## config.mk

```make
export PLATFORM = asap7
export DESIGN_NAME = rr_grant_scheduler
export DESIGN_NICKNAME = d
export VERILOG_FILES = /design/src/rtl/rr_grant_scheduler.sv
export SDC_FILE = /design/constraint.sdc
export NUM_CORES = 1
export LEC_CHECK = 0
export BUFFER_PORTS_ARGS = -buffer_cell BUFx2_ASAP7_75t_R
export CORE_ASPECT_RATIO = 1.25
export CORE_MARGIN = 1
export CORE_UTILIZATION = 58
export CORNER = TC
export DETAILED_ROUTE_END_ITERATION = 16
export GPL_TIMING_DRIVEN = 1
export PLACE_DENSITY = 0.94
export SLEW_MARGIN = 30
export SYNTH_ARGS = -nofsm -noshare
export SYNTH_HDL_FRONTEND = slang
export SYNTH_SLANG_ARGS = --single-unit
```

## constraint.sdc

```tcl
# times in ps, capacitances in fF
create_clock -name clk -period 480 [get_ports clk]
set_clock_uncertainty 10 [all_clocks]
set_input_delay 48 -clock clk [delete_from_list [all_inputs] [get_ports clk]]
set_output_delay 48 -clock clk [all_outputs]
set_load 5 [all_outputs]
```

## src/rtl/rr_grant_scheduler.sv

```systemverilog
// rr_grant_scheduler
//   Round-robin arbiter sharing one resource among WIDTH requesters. A grant
//   is registered and held until the owner pulses its done bit, drops its
//   request, or has held the grant for MAX_HOLD cycles (MAX_HOLD=0: no limit).
//   After every release the priority pointer moves to the slot just past the
//   releasing owner, so a continuously requesting client is never starved.
//
// Ports
//   clk        clock, rising edge
//   rst        synchronous active-high reset
//   en         allows new grants to be issued; never cuts an active grant
//   requests   per-requester level request
//   done       per-requester release strobe; only the owner's bit is used
//   sel        registered one-hot grant, all-zero when idle
//   gnt_valid  registered, equals |sel
//   gnt_id     binary index of the owner, 0 when idle
//   timeout    one-cycle pulse on the first idle cycle after a forced release
module rr_grant_scheduler #(
    parameter int unsigned WIDTH    = 4,
    parameter int unsigned MAX_HOLD = 8,
    localparam int unsigned IDW     = (WIDTH > 1) ? $clog2(WIDTH) : 1
) (
    input  logic             clk,
    input  logic             rst,
    input  logic             en,
    input  logic [WIDTH-1:0] requests,
    input  logic [WIDTH-1:0] done,
    output logic [WIDTH-1:0] sel,
    output logic             gnt_valid,
    output logic [IDW-1:0]   gnt_id,
    output logic             timeout
);

    localparam int unsigned HCW = (MAX_HOLD < 2) ? 1 : $clog2(MAX_HOLD + 1);

    typedef enum logic {IDLE, BUSY} state_t;

    state_t           state_q, state_d;
    logic [IDW-1:0]   ptr_q, ptr_d;
    logic [IDW-1:0]   owner_q, owner_d;
    logic [HCW-1:0]   hold_q, hold_d;
    logic [WIDTH-1:0] sel_q, sel_d;
    logic             gnt_valid_q, gnt_valid_d;
    logic [IDW-1:0]   gnt_id_q, gnt_id_d;
    logic             timeout_q, timeout_d;

    logic [IDW-1:0]   winner;
    logic             found;
    int unsigned      idx;
    logic             grant_go;
    logic             hold_hit;
    logic             release_go;
    logic             timeout_go;

    // Winner search starting at ptr. The index is folded back below WIDTH
    // explicitly so non-power-of-two WIDTH wraps correctly.
    always_comb begin
        winner = '0;
        found  = 1'b0;
        idx    = 0;
        for (int unsigned i = 0; i < WIDTH; i++) begin
            idx = int'(ptr_q) + i;
            if (idx >= WIDTH) begin
                idx = idx - WIDTH;
            end
            if (!found && requests[IDW'(idx)]) begin
                found  = 1'b1;
                winner = IDW'(idx);
            end
        end
    end

    // Release causes, in priority order: done, request drop, hold limit.
    // timeout only fires when the hold limit is the sole reason.
    always_comb begin
        hold_hit   = (MAX_HOLD != 0) && (hold_q == HCW'(MAX_HOLD));
        grant_go   = (state_q == IDLE) && en && found;
        release_go = (state_q == BUSY) &&
                     (done[owner_q] || !requests[owner_q] || hold_hit);
        timeout_go = (state_q == BUSY) &&
                     !done[owner_q] && requests[owner_q] && hold_hit;
    end

    // State register
    always_ff @(posedge clk) begin
        if (rst) begin
            state_q     <= IDLE;
            ptr_q       <= '0;
            owner_q     <= '0;
            hold_q      <= '0;
            sel_q       <= '0;
            gnt_valid_q <= 1'b0;
            gnt_id_q    <= '0;
            timeout_q   <= 1'b0;
        end else begin
            state_q     <= state_d;
            ptr_q       <= ptr_d;
            owner_q     <= owner_d;
            hold_q      <= hold_d;
            sel_q       <= sel_d;
            gnt_valid_q <= gnt_valid_d;
            gnt_id_q    <= gnt_id_d;
            timeout_q   <= timeout_d;
        end
    end

    // Next-state logic
    always_comb begin
        state_d = state_q;
        ptr_d   = ptr_q;
        owner_d = owner_q;
        hold_d  = hold_q;
        case (state_q)
            IDLE: begin
                if (grant_go) begin
                    state_d = BUSY;
                    owner_d = winner;
                    hold_d  = HCW'(1);
                end
            end
            BUSY: begin
                if (release_go) begin
                    state_d = IDLE;
                    hold_d  = '0;
                    ptr_d   = (owner_q == IDW'(WIDTH - 1)) ? '0 : owner_q + IDW'(1);
                end else begin
                    hold_d  = hold_q + HCW'(1);
                end
            end
            default: state_d = IDLE;
        endcase
    end

    // Output logic (values loaded into the output registers)
    always_comb begin
        sel_d       = '0;
        gnt_valid_d = 1'b0;
        gnt_id_d    = '0;
        timeout_d   = 1'b0;
        case (state_q)
            IDLE: begin
                if (grant_go) begin
                    sel_d[winner] = 1'b1;
                    gnt_valid_d   = 1'b1;
                    gnt_id_d      = winner;
                end
            end
            BUSY: begin
                if (release_go) begin
                    timeout_d = timeout_go;
                end else begin
                    sel_d       = sel_q;
                    gnt_valid_d = 1'b1;
                    gnt_id_d    = owner_q;
                end
            end
            default: ;
        endcase
    end

    assign sel       = sel_q;
    assign gnt_valid = gnt_valid_q;
    assign gnt_id    = gnt_id_q;
    assign timeout   = timeout_q;

endmodule
```

* Word-level counts from Yosys, hierarchy flattened *
Index checks and enable logic that the tools add are counted.

storage, ports and cells
  bits in registers = 16
  bits in latches = 0
  bits in writable memories = 0
  ROM bits = 0
  input port bits = 11
  output and inout bits = 8
  word-level logic and storage cells = 92
  memories = 0

operators by class
  add/sub/neg operators = 9
  multipliers = 0
  div/mod/pow operators = 0
  $lt $le $gt $ge = 11
  equal/unequal tests = 4
  shift-type cells = 0
  mux-type cells = 39
  bitwise operators = 2
  reduce and logical (&&, ||, !) cells = 20

operators with widths
  kind                                                                           count
  2-bit two-way mux                                                              11
  2-bit by 3-bit less-than comparator with 1-bit output (second input constant)  6
  4-bit two-way mux                                                              4
  4-bit case mux with 2 select lines                                             2
  1-bit two-way mux                                                              13
  1-bit binary-select mux with 2-bit select                                      6
  1-bit logical AND                                                              10
  3-bit >= comparator (second input constant)                                    3
  2-bit by 1-bit subtractor with 2-bit output (second input constant)            4
  2-bit by 2-bit adder with 3-bit output (second input constant)                 2
  1-bit logical NOT                                                              5
  4-bit by 1-bit adder with 4-bit output (second input constant)                 1
  4-bit == test (second input constant)                                          1
  2-bit case mux with 2 select lines                                             1
  2-bit AND reduction                                                            2
  2-bit by 1-bit adder with 3-bit output (second input constant)                 1
  2-bit by 3-bit >= comparator with 1-bit output (second input constant)         1
  3-bit OR reduction                                                             1
  2-bit by 1-bit adder with 2-bit output (second input constant)                 1
  1-bit demux with 2-bit select                                                  1
  2-bit == test (second input constant)                                          1
  2-bit by 1-bit >= comparator with 1-bit output (second input constant)         1
  1-bit logical OR                                                               2
  2-bit by 1-bit inequality test with 1-bit output (second input constant)       1
  other kinds (3)                                                                4

* Logic depth before layout (Yosys ltp) *
Gate-level depths: netlist (run 1).

  depth after elaboration = 20
  gate-level depth with buffers = 6
  depth with buffers taken out = 5

* Worst setup path after synthesis (run 1) *
Ideal clock, no wire load.

  path type = register to register
  from = register owner_q[0]
  to = register sel_q[0] (netlist: sel[0])
  library setup time = 20.4 ps
  arrival = 223.9 ps
  data required time = 449.6 ps
  slack = 225.7 ps
  stages on the path, launching flop included = 7
  buffers on the path = 1
  period minus slack after synthesis = 254.3 ps
  cell sequence = DFFHQNx1 -> INVx2 -> AND4x1 -> OR4x1 -> BUFx6f -> AND4x2 -> AO32x2

on the way
  cells in the longest elaborated chain, start to end = 7
  elaborated cells between the ends (all ways) = 9
  classes of those cells = 1 x eq/ne; 4 x mux; 4 x reduce/logical

ends and longest elaborated chain
  element                                                       RTL line  source
  from (decl)                                                   40        logic [IDW-1:0] owner_q, owner_d;
  from (signal assigned)                                        98        owner_q <= owner_d;
  1-bit binary-select mux with 2-bit select                     79        (done[owner_q] || !requests[owner_q] || hold_hit);
  1-bit two-way mux (implied by the code)                       79
  1-bit logical NOT                                             79
  1-bit logical OR * (2 in series)                              79
  1-bit logical AND *                                           78        release_go = (state_q == BUSY) &&
  2-bit by 1-bit inequality test with 1-bit output (no line) *  --
  to (signal assigned)                                          100       sel_q <= sel_d;
  to (decl)                                                     42        logic [WIDTH-1:0] sel_q, sel_d;

Every way passes the cells marked *; elsewhere a longest branch is shown, timed or not. The select of a mux whose other input is x is not followed.
A chain may end at the register's enable or synchronous reset.

* Worst setup path in the final report (run 1) *
  from = register owner_q[1]
  to = register sel_q[0] (netlist: sel[0])

Same word-level chain as after synthesis.

==> impl_metrics.tcl, run 1 <==
set metrics [dict create \
    cts_resized 0 \
    cts_sinks 16 \
    syn_area_um2 12.5 \
    grt_max_degree 14 \
    path_cells "INVx2 -> AND4x2 -> OR4x1 -> AND4x2 -> AO32x2" \
    first_iter_violations 7 \
    vias 970 \
    timing.final.crit_period_ps 270 \
    regToRegSetupSlack_ps 210 \
    drv_slew 0 \
    synth_comb_area_leader "compound AO/OA/AOI/OAI gates" \
    finalInstanceArea_um2 14.9 \
    avgSynthCellArea_um2 0.125 \
    cts_buffer_depth 2 \
    portBuffers 18 \
    yosysWarnings 1 \
    slowest_delay_ps 74 \
    die_w_um 6.15 \
    area_growth_pct 19.2 \
    dieArea_um2 44.2 \
    synth_compound_area_share_pct 27.9 \
    critPathBufInv 1 \
    final_nets 131 \
    reg2reg_to "sel[0]$_SDFFE_PP0P_" \
    synth_cell_types 25 \
    grt_pass1_vias 887 \
    rsz0062_at_grt "false" \
    gp_routability_congestion 0.516 \
    power_density_nw_per_um2 5750 \
    required_ps 502 \
    post_dp_cell_area_um2 14.6 \
    initial_core_util_pct 62.7 \
    clkSlewWorstSetupHoldPaths_ps 28 \
    grt_use_total_pct 6.51 \
    crit_top_cell "AND4x2" \
    viasPerCell 6.26 \
    hold_class "input pin to register" \
    whs_endpoint "ptr_q[0]$_SDFFE_PP0P_" \
    cts_setup_buffers 0 \
    syn-num-nets 111 \
    rows 18 \
    ir_worst_vdd_mv 1.70 \
    cp_max_fo 8 \
    end_kind "register" \
    final.period_utilization_pct 56.2 \
    cp.arrival_ps 292 \
    setup_viol 0 \
    htreeDepth 1 \
    grt_pass1_wl_um 360 \
    worstRegToRegCells 5 \
    critical-path-top-delay-family "simple AND/OR/NAND/NOR gates" \
    cap_violations 0 \
    startpoint_type "register" \
    ctsHoldBuffers 0 \
    fin_util_pct 74.8 \
    power_leakage_nw 12.2 \
    holdPathStages 2 \
    design.core.area_um2 19.9 \
    hold_violations 0 \
    grt.overflow.total 0 \
    tightestPinTransition_ps 97.9 \
    tns_ps 0 \
    ys_ff_latch 16 \
    synth_cells 100 \
    r2r_start "owner_q[1]$_SDFFE_PP0P_" \
    drt-wirelength-per-cell_um 1.45 \
    worstHoldStart "rst" \
    critical_path_class "register to register" \
    yosys.area_share.simple_pct 21.6 \
    hold_slack_ps 10.1 \
    synthAdderAreaFrac_pct 0 \
    drtPass1Iterations 2 \
    ios 19 \
    cp_slowest_cell "DFFHQNx1" \
    power_mw 0.0858 \
    status "finished, final reports clean" \
    ant_nets 0 \
    dp_hpwl_um 178 \
    ys_seq_area_share_pct 37.3 \
    drc_errors 0 \
    clockRootBuffer "BUFx2" \
    synthXorXnorAreaFrac_pct 2.56 \
    drive_above_1_share_pct 39.5 \
    numCtsBuffers 3 \
    max_clock_freq_mhz 3710 \
    cts_tree "built" \
    antenna_cells 0 \
    routed_wl_um 224 \
    die_h_um 7.19 \
    slew-limit-headroom_pct 69.4 \
    clock_latency_ps 44 \
]
[how the worst max path moves through the flow]
stage                            start  slack (ps)  cells past startpoint             endpoint
2_1_floorplan  owner_q[0]$_SDFFE_PP0P_         226                      6  sel[0]$_SDFFE_PP0P_
3_3_place_gp   owner_q[0]$_SDFFE_PP0P_         216                      5  sel[3]$_SDFFE_PP0P_
3_5_place_dp   owner_q[1]$_SDFFE_PP0P_         211                      5  sel[1]$_SDFFE_PP0P_
4_1_cts        owner_q[1]$_SDFFE_PP0P_         211                      5  sel[0]$_SDFFE_PP0P_
5_1_grt           gnt_valid$_SDFF_PP0_         204                      2            gnt_valid
6_report       owner_q[1]$_SDFFE_PP0P_         210                      5  sel[0]$_SDFFE_PP0P_
[stage by stage]
| step | worst slack [ps] | std cells |
|---|---|---|
| detailed placement | 211 | 151 |
| finish | 210 | 155 |
| global route | 204 | 155 |
| floorplan | 226 | 100 |
| CTS | 211 | 155 |
| global placement | 216 | 151 |
[layout make-up]
cell class / instances / area (um2)
fillers: 118 / 5.03
inverters: 23 / 1.05
clock buffers: 4 / 0.335
repair buffers: 18 / 1.31
flip-flops and latches: 16 / 4.67
well taps: 36 / 1.05
multi-input cells: 58 / 6.50
[cell families (layout without fill, tap and decap cells)]
logic type | after synthesis | after routing
DFF | 16 | 16
AOI/OAI and AO/OA | 28 | 28
xor gates and xnor gates | 2 | 2
and+or+nand+nor | 28 | 28
buffers and inverters | 26 | 45
[flip-flops by register name (all words and copies together), names as in the netlist]
signal,count
sel,4
gnt_id,2
timeout,1
owner_q,2
hold_q,4
ptr_q,2
gnt_valid,1
[worst register-to-register path, delay by kind of cell, from the launching register on]
kind / cells / stage delay, ps
flip-flops: 1 / 74
AND/OR/NAND/NOR: 3 / 122
AO/OA/AOI/OAI: 1 / 33
buffers and inverters: 1 / 20
[layout by cell type (no fill, tap or decap), drive strengths merged, types with 3 or more instances in the layout]
cell / netlist / final
AOI211: 5 / 5
AO21: 8 / 8
AND3: 7 / 7
AO32: 4 / 4
BUF: 3 / 22
DFFHQN: 16 / 16
NOR2: 4 / 4
AND4: 7 / 7
OR4: 4 / 4
INV: 23 / 23
OA21: 3 / 3
AND2: 3 / 3
[Yosys cell counts]
library cell  instances  area, um2
INVx1                20      0.875
DFFHQNx1             16       4.67
AO21x1                8      0.700
AND3x1                7      0.612
AND4x2                5      0.583
AOI211x1              5      0.875
AO32x2                4      0.525
NOR2x1                4      0.350
AND2x2                3      0.262
INVx2                 3      0.175
OA21x2                3      0.306
OR4x1                 3      0.306
AND4x1                2      0.204
AO221x1               2      0.292
BUFx2                 2      0.146
NAND2x1               2      0.175
OA211x2               2      0.233
XOR2x2                2      0.321
AO22x2                1      0.146
AOI21x1               1      0.117
AOI22x1               1      0.146
BUFx6f                1      0.146
OA22x2                1      0.146
OR3x1                 1     0.0875
OR4x2                 1      0.117
[routing by layer]
metal	vias to the layer above	global-route usage [%]	wire length, um	share of wire, %
M5	0	2.58	10	4.5
M1	391	-	-	-
M7	-	0	0	0
M6	0	0	0	0
M3	57	13.5	113	50
M2	510	12.4	72	32
M4	12	3.21	28	13
[report_power, final]
part           total (mW)  switching (mW)  internal [mW]
Sequential         0.0453         0.00296         0.0424
Clock              0.0226          0.0123         0.0102
Combinational      0.0179          0.0102        0.00767
Total              0.0858          0.0255         0.0603
Power figures use the tool's default switching activity.
==> inputs of run 2 (changes only) <==
CORE_UTILIZATION = 54   (was 58)
PLACE_DENSITY = 0.89   (was 0.94)
clock period = 270 ps   (was 480 ps; I/O delays follow)
==> run 2 against run 1 <==
  * Non-clock buffer count is 4 higher
  * Clock-buffer cell count unchanged
  * Critical path depth unchanged
  * First-iteration DRC count rose by 110%
  * Register-to-register slack got worse by 200 ps
  * Combinational power rose by 97%
  * Design area is 2.6% higher
  * Final cell count is 3.9% higher
  * Setup slack worse by 200 ps
  * Core utilization decreased by 4.8 points
  * Sequential share of layout area down 0.80 points
  * Critical endpoint unchanged
==> impl_metrics.tcl, run 2 (synthesis results as in run 1) <==
set metrics [dict create \
    cts_sinks 16 \
    cp.arrival_ps 280 \
    cap_violations 0 \
    grt.overflow.total 0 \
    design.core.area_um2 21.9 \
    tns_ps 0 \
    area_growth_pct 22.4 \
    antenna_cells 0 \
    worstHoldStart "rst" \
    viasPerCell 6.16 \
    final_nets 135 \
    ios 19 \
    initial_core_util_pct 57.2 \
    power_density_nw_per_um2 10100 \
    cts_buffer_depth 2 \
    rows 19 \
    hold_violations 0 \
    stdcell_count 161 \
    final.period_utilization_pct 95.3 \
    final_cell_mix "BUFx2 (22), INVx1 (20), DFFHQNx1 (16), AO21x1 (8), AND3x1 (7)" \
    grt_use_total_pct 6.61 \
    clkSlewWorstSetupHoldPaths_ps 28 \
    critical_path_class "register to register" \
    tightestPinTransition_ps 53.9 \
    drv_slew 0 \
    gp_routability_congestion 0.472 \
    cp_max_fo 6 \
    vias 991 \
    clock_latency_ps 44 \
    max_clock_freq_mhz 3880 \
    drt-wirelength-per-cell_um 1.48 \
    numCtsBuffers 3 \
    regToRegSetupSlack_ps 13 \
    drive_above_1_share_pct 41.5 \
    grt_max_degree 13 \
    slew-limit-headroom_pct 83.1 \
    ant_nets 0 \
    critPathLaunch "owner_q[0]$_SDFFE_PP0P_" \
    htreeDepth 1 \
    drc_errors 0 \
    die_w_um 6.30 \
    clockRootBuffer "BUFx2" \
    final_common_cell "BUFx2" \
    required_ps 293 \
    end_kind "register" \
    setup_viol 0 \
    grt_pass1_vias 970 \
    die_h_um 7.38 \
    dieArea_um2 46.5 \
    r2r_start "owner_q[0]$_SDFFE_PP0P_" \
    rsz0062_at_grt "false" \
    status "finished, final reports clean" \
    routed_wl_um 238 \
    grt_pass1_wl_um 397 \
    hold_class "input pin to register" \
    cts_resized 0 \
    first_iter_violations 15 \
    dp_cells 156 \
    cts_tree "built" \
    timing.final.crit_period_ps 257 \
    startpoint_type "register" \
    power_leakage_nw 12.7 \
    ir_worst_vdd_mv 3.35 \
    portBuffers 18 \
    dp_hpwl_um 188 \
    fillers 115 \
    drtPass1Iterations 2 \
]
-- run 2: cell count changes in the layout (fill, tap and decap cells not counted), sizes merged --
cell	previous run	this run
BUF	22	26
-- run 2: worst paths after layout --
| check | endpoint | cells after the start |
|---|---|---|
| min reg2reg | sel[1]$_SDFFE_PP0P_ | 2 |
| min | ptr_q[1]$_SDFFE_PP0P_ | 3 |
| max | sel[0]$_SDFFE_PP0P_ | 5 |
| max reg2reg | sel[0]$_SDFFE_PP0P_ | 5 |
-- run 2: power by group --
group          internal (mW)  switching (mW)  total [mW]  leakage (nW)
registers             0.0753         0.00389      0.0792          3.55
logic                 0.0152          0.0200      0.0352          8.77
clock network         0.0182          0.0222      0.0404         0.341
total                  0.109          0.0461       0.155          12.7
-- run 2: repair_timing --
action | CTS | global route
hold buffers | 1 | 0
endpoints found under the hold margin | 3 | 0
setup buffers | 0 | 0
-- run 2: cell type report --
| class | count | area [um2] | area share, % |
|---|---|---|---|
| multi-input combinational | 58 | 6.50 | 42.5 |
| sequential | 16 | 4.67 | 30.5 |
| tap | 38 | 1.11 | 7.24 |
| clock buffer | 4 | 0.335 | 2.19 |
| timing repair buffer | 22 | 1.65 | 10.8 |
| inverter | 23 | 1.05 | 6.86 |
-- run 2: metal layers --
metal / GRT usage (%) / routed length (um)
M2: 12.8 / 82
M3: 14.8 / 126
M4: 1.41 / 15
M5: 3.08 / 13
M6: 0 / 0
M7: 0 / 0
-- run 2: stage by stage --
step / power, mW / util [%] / area [um2] / setup WS (ps) / hold slack, ps
6_report: 0.155 / 70.0 / 15.3 / 12.6 / 4.34
5_1_grt: 0.158 / 70.0 / 15.3 / 3.70 / 4.71
4_1_cts: 0.155 / 70.0 / 15.3 / 12.7 / 4.57
3_5_place_dp: 0.117 / 68.1 / 14.9 / 12.6 / 41.1
3_3_place_gp: 0.116 / 68.1 / 14.9 / 13.0 / 40.6
2_1_floorplan: 0.108 / - / 12.5 / 15.7 / 12.7
-- run 2: critical path, stage by stage, from the launching register on --
cell and delay, ps:
DFFHQNx1 73, INVx2 20, AND4x1 32, OR4x1 32
AND4x2 47, AO32x2 32
==> inputs of run 3 (changes only) <==
PLACE_DENSITY = 0.8   (was 0.89)
==> run 3 against run 2 <==
  * Total power is 4.7% lower
  * Routed wire length is 1.7% lower
  * Fmax is 0.13% higher
  * Final cell count stayed put
  * Sequential share of layout area is 0.058 points higher
  * Design area is 0.19% lower
  * Global-route usage is 0.063 points higher
  * Sequential cell count stayed put
  * Sequential power hardly changed
  * Critical path type unchanged
  * Largest cell class unchanged
==> impl_metrics.tcl, run 3 (synthesis results as in run 1) <==
set metrics [dict create \
    final.period_utilization_pct 95.2 \
    hold_slack_ps 5.08 \
    ir_worst_vdd_mv 3.21 \
    gp_routability_congestion 0.471 \
    path_cells "INVx2 -> AND4x2 -> OR4x1 -> AND4x2 -> AO32x2" \
    power_mw 0.148 \
    critPathBufInv 1 \
    die_w_um 6.30 \
    drc_errors 0 \
    htreeDepth 1 \
    first_iter_violations 13 \
    portBuffers 18 \
    crit_top_cell "AND4x2" \
    final_nets 136 \
    timing.final.crit_period_ps 257 \
    required_ps 295 \
    status "finished, final reports clean" \
    cts_buffer_depth 2 \
    cp_slowest_cell "DFFHQNx1" \
    rows 19 \
    fillers 140 \
    grt_use_total_pct 6.67 \
    end_kind "register" \
    seq_area_um2 4.67 \
    drtPass1Iterations 4 \
    viasPerCell 5.92 \
    ctsHoldBuffers 1 \
    drive_above_1_share_pct 41.5 \
    cp_max_fo 6 \
    initial_core_util_pct 57.2 \
    grt_pass1_wl_um 397 \
    setup_viol 0 \
    grt_pass1_vias 950 \
    routed_wl_um 234 \
    power_density_nw_per_um2 9650 \
    cts_tree "built" \
    drv_slew 0 \
    final_common_cell "BUFx2" \
    preCtsSetupSlack_ps 11.0 \
    slowest_delay_ps 74 \
    cts_setup_buffers 0 \
    power_leakage_nw 12.7 \
    area_growth_pct 22.1 \
    cts_sinks 16 \
    clkSlewWorstSetupHoldPaths_ps 28 \
    dieArea_um2 46.5 \
    grt.overflow.total 0 \
    cts_resized 0 \
    tns_ps 0 \
    hold_class "input pin to register" \
    numCtsBuffers 3 \
    design.core.area_um2 21.9 \
    critical_path_class "register to register" \
    finalInstanceArea_um2 15.3 \
    multiInputGateArea_um2 6.50 \
    grt_max_degree 13 \
    clock_latency_ps 43 \
    die_h_um 7.38 \
    startpoint_type "register" \
    clockRootBuffer "BUFx2" \
    critical-path-top-delay-family "simple AND/OR/NAND/NOR gates" \
    max_clock_freq_mhz 3890 \
    dp_hpwl_um 186 \
    antenna_cells 0 \
    vias 953 \
    post_dp_cell_area_um2 15.0 \
    cap_violations 0 \
    final_cell_mix "BUFx2 (22), INVx1 (20), DFFHQNx1 (16), AO21x1 (8), AND3x1 (7)" \
    tightestPinTransition_ps 52.8 \
    rsz0062_at_grt "false" \
    slew-limit-headroom_pct 83.5 \
    layout_setup_ws_ps 12.9 \
    hold_violations 0 \
    cp.arrival_ps 282 \
    ant_nets 0 \
    drt-wirelength-per-cell_um 1.45 \
    ios 19 \
]
==> run 3: changes by cell type in the layout (fill, tap and decap cells not counted) <==
cell / delta
BUFx3: +1
BUFx4f: -1
==> run 3: worst paths after layout <==
path,start,slack [ps],depth (start not counted),to
setup reg to reg,owner_q[1]$_SDFFE_PP0P_,13,5,sel[0]$_SDFFE_PP0P_
setup / recovery,owner_q[1]$_SDFFE_PP0P_,13,5,sel[0]$_SDFFE_PP0P_
hold reg to reg,sel[2]$_SDFFE_PP0P_,56,2,sel[2]$_SDFFE_PP0P_
hold / removal,rst,5,3,ptr_q[1]$_SDFFE_PP0P_
==> run 3: metrics by stage <==
step | instances | util (%)
after global routing | 161 | 69.8
after CTS | 161 | 69.8
after global placement | 157 | 68.5
final | 161 | 69.8
after floorplan | 100 | -
after detailed placement | 157 | 68.5
==> run 3: worst min-delay path, delay by kind of cell <==
family                 cells  cell delay (ps)
buffers and inverters      2               36
AOI/OAI and AO/OA          1               11
==> run 3: routing by layer <==
metal / GRT usage (%) / vias up / wire length [um]
M7: 0 / - / 0
M6: 0 / 0 / 0
M5: 2.50 / 0 / 10
M4: 2.37 / 13 / 18
M3: 14.3 / 49 / 116
M2: 13.3 / 491 / 88
M1: - / 400 / -
==> run 3: layout make-up <==
type                       count  area share (%)
timing repair buffer          23            11.4
inverter                      23            6.87
sequential                    16            30.5
multi-input combinational     58            42.6
clock buffer                   3            1.43
tap                           38            7.25
==> run 3: report_power, final <==
part | switching (mW) | internal (mW)
clock | 0.0212 | 0.0116
sequential | 0.00376 | 0.0753
combinational | 0.0201 | 0.0155
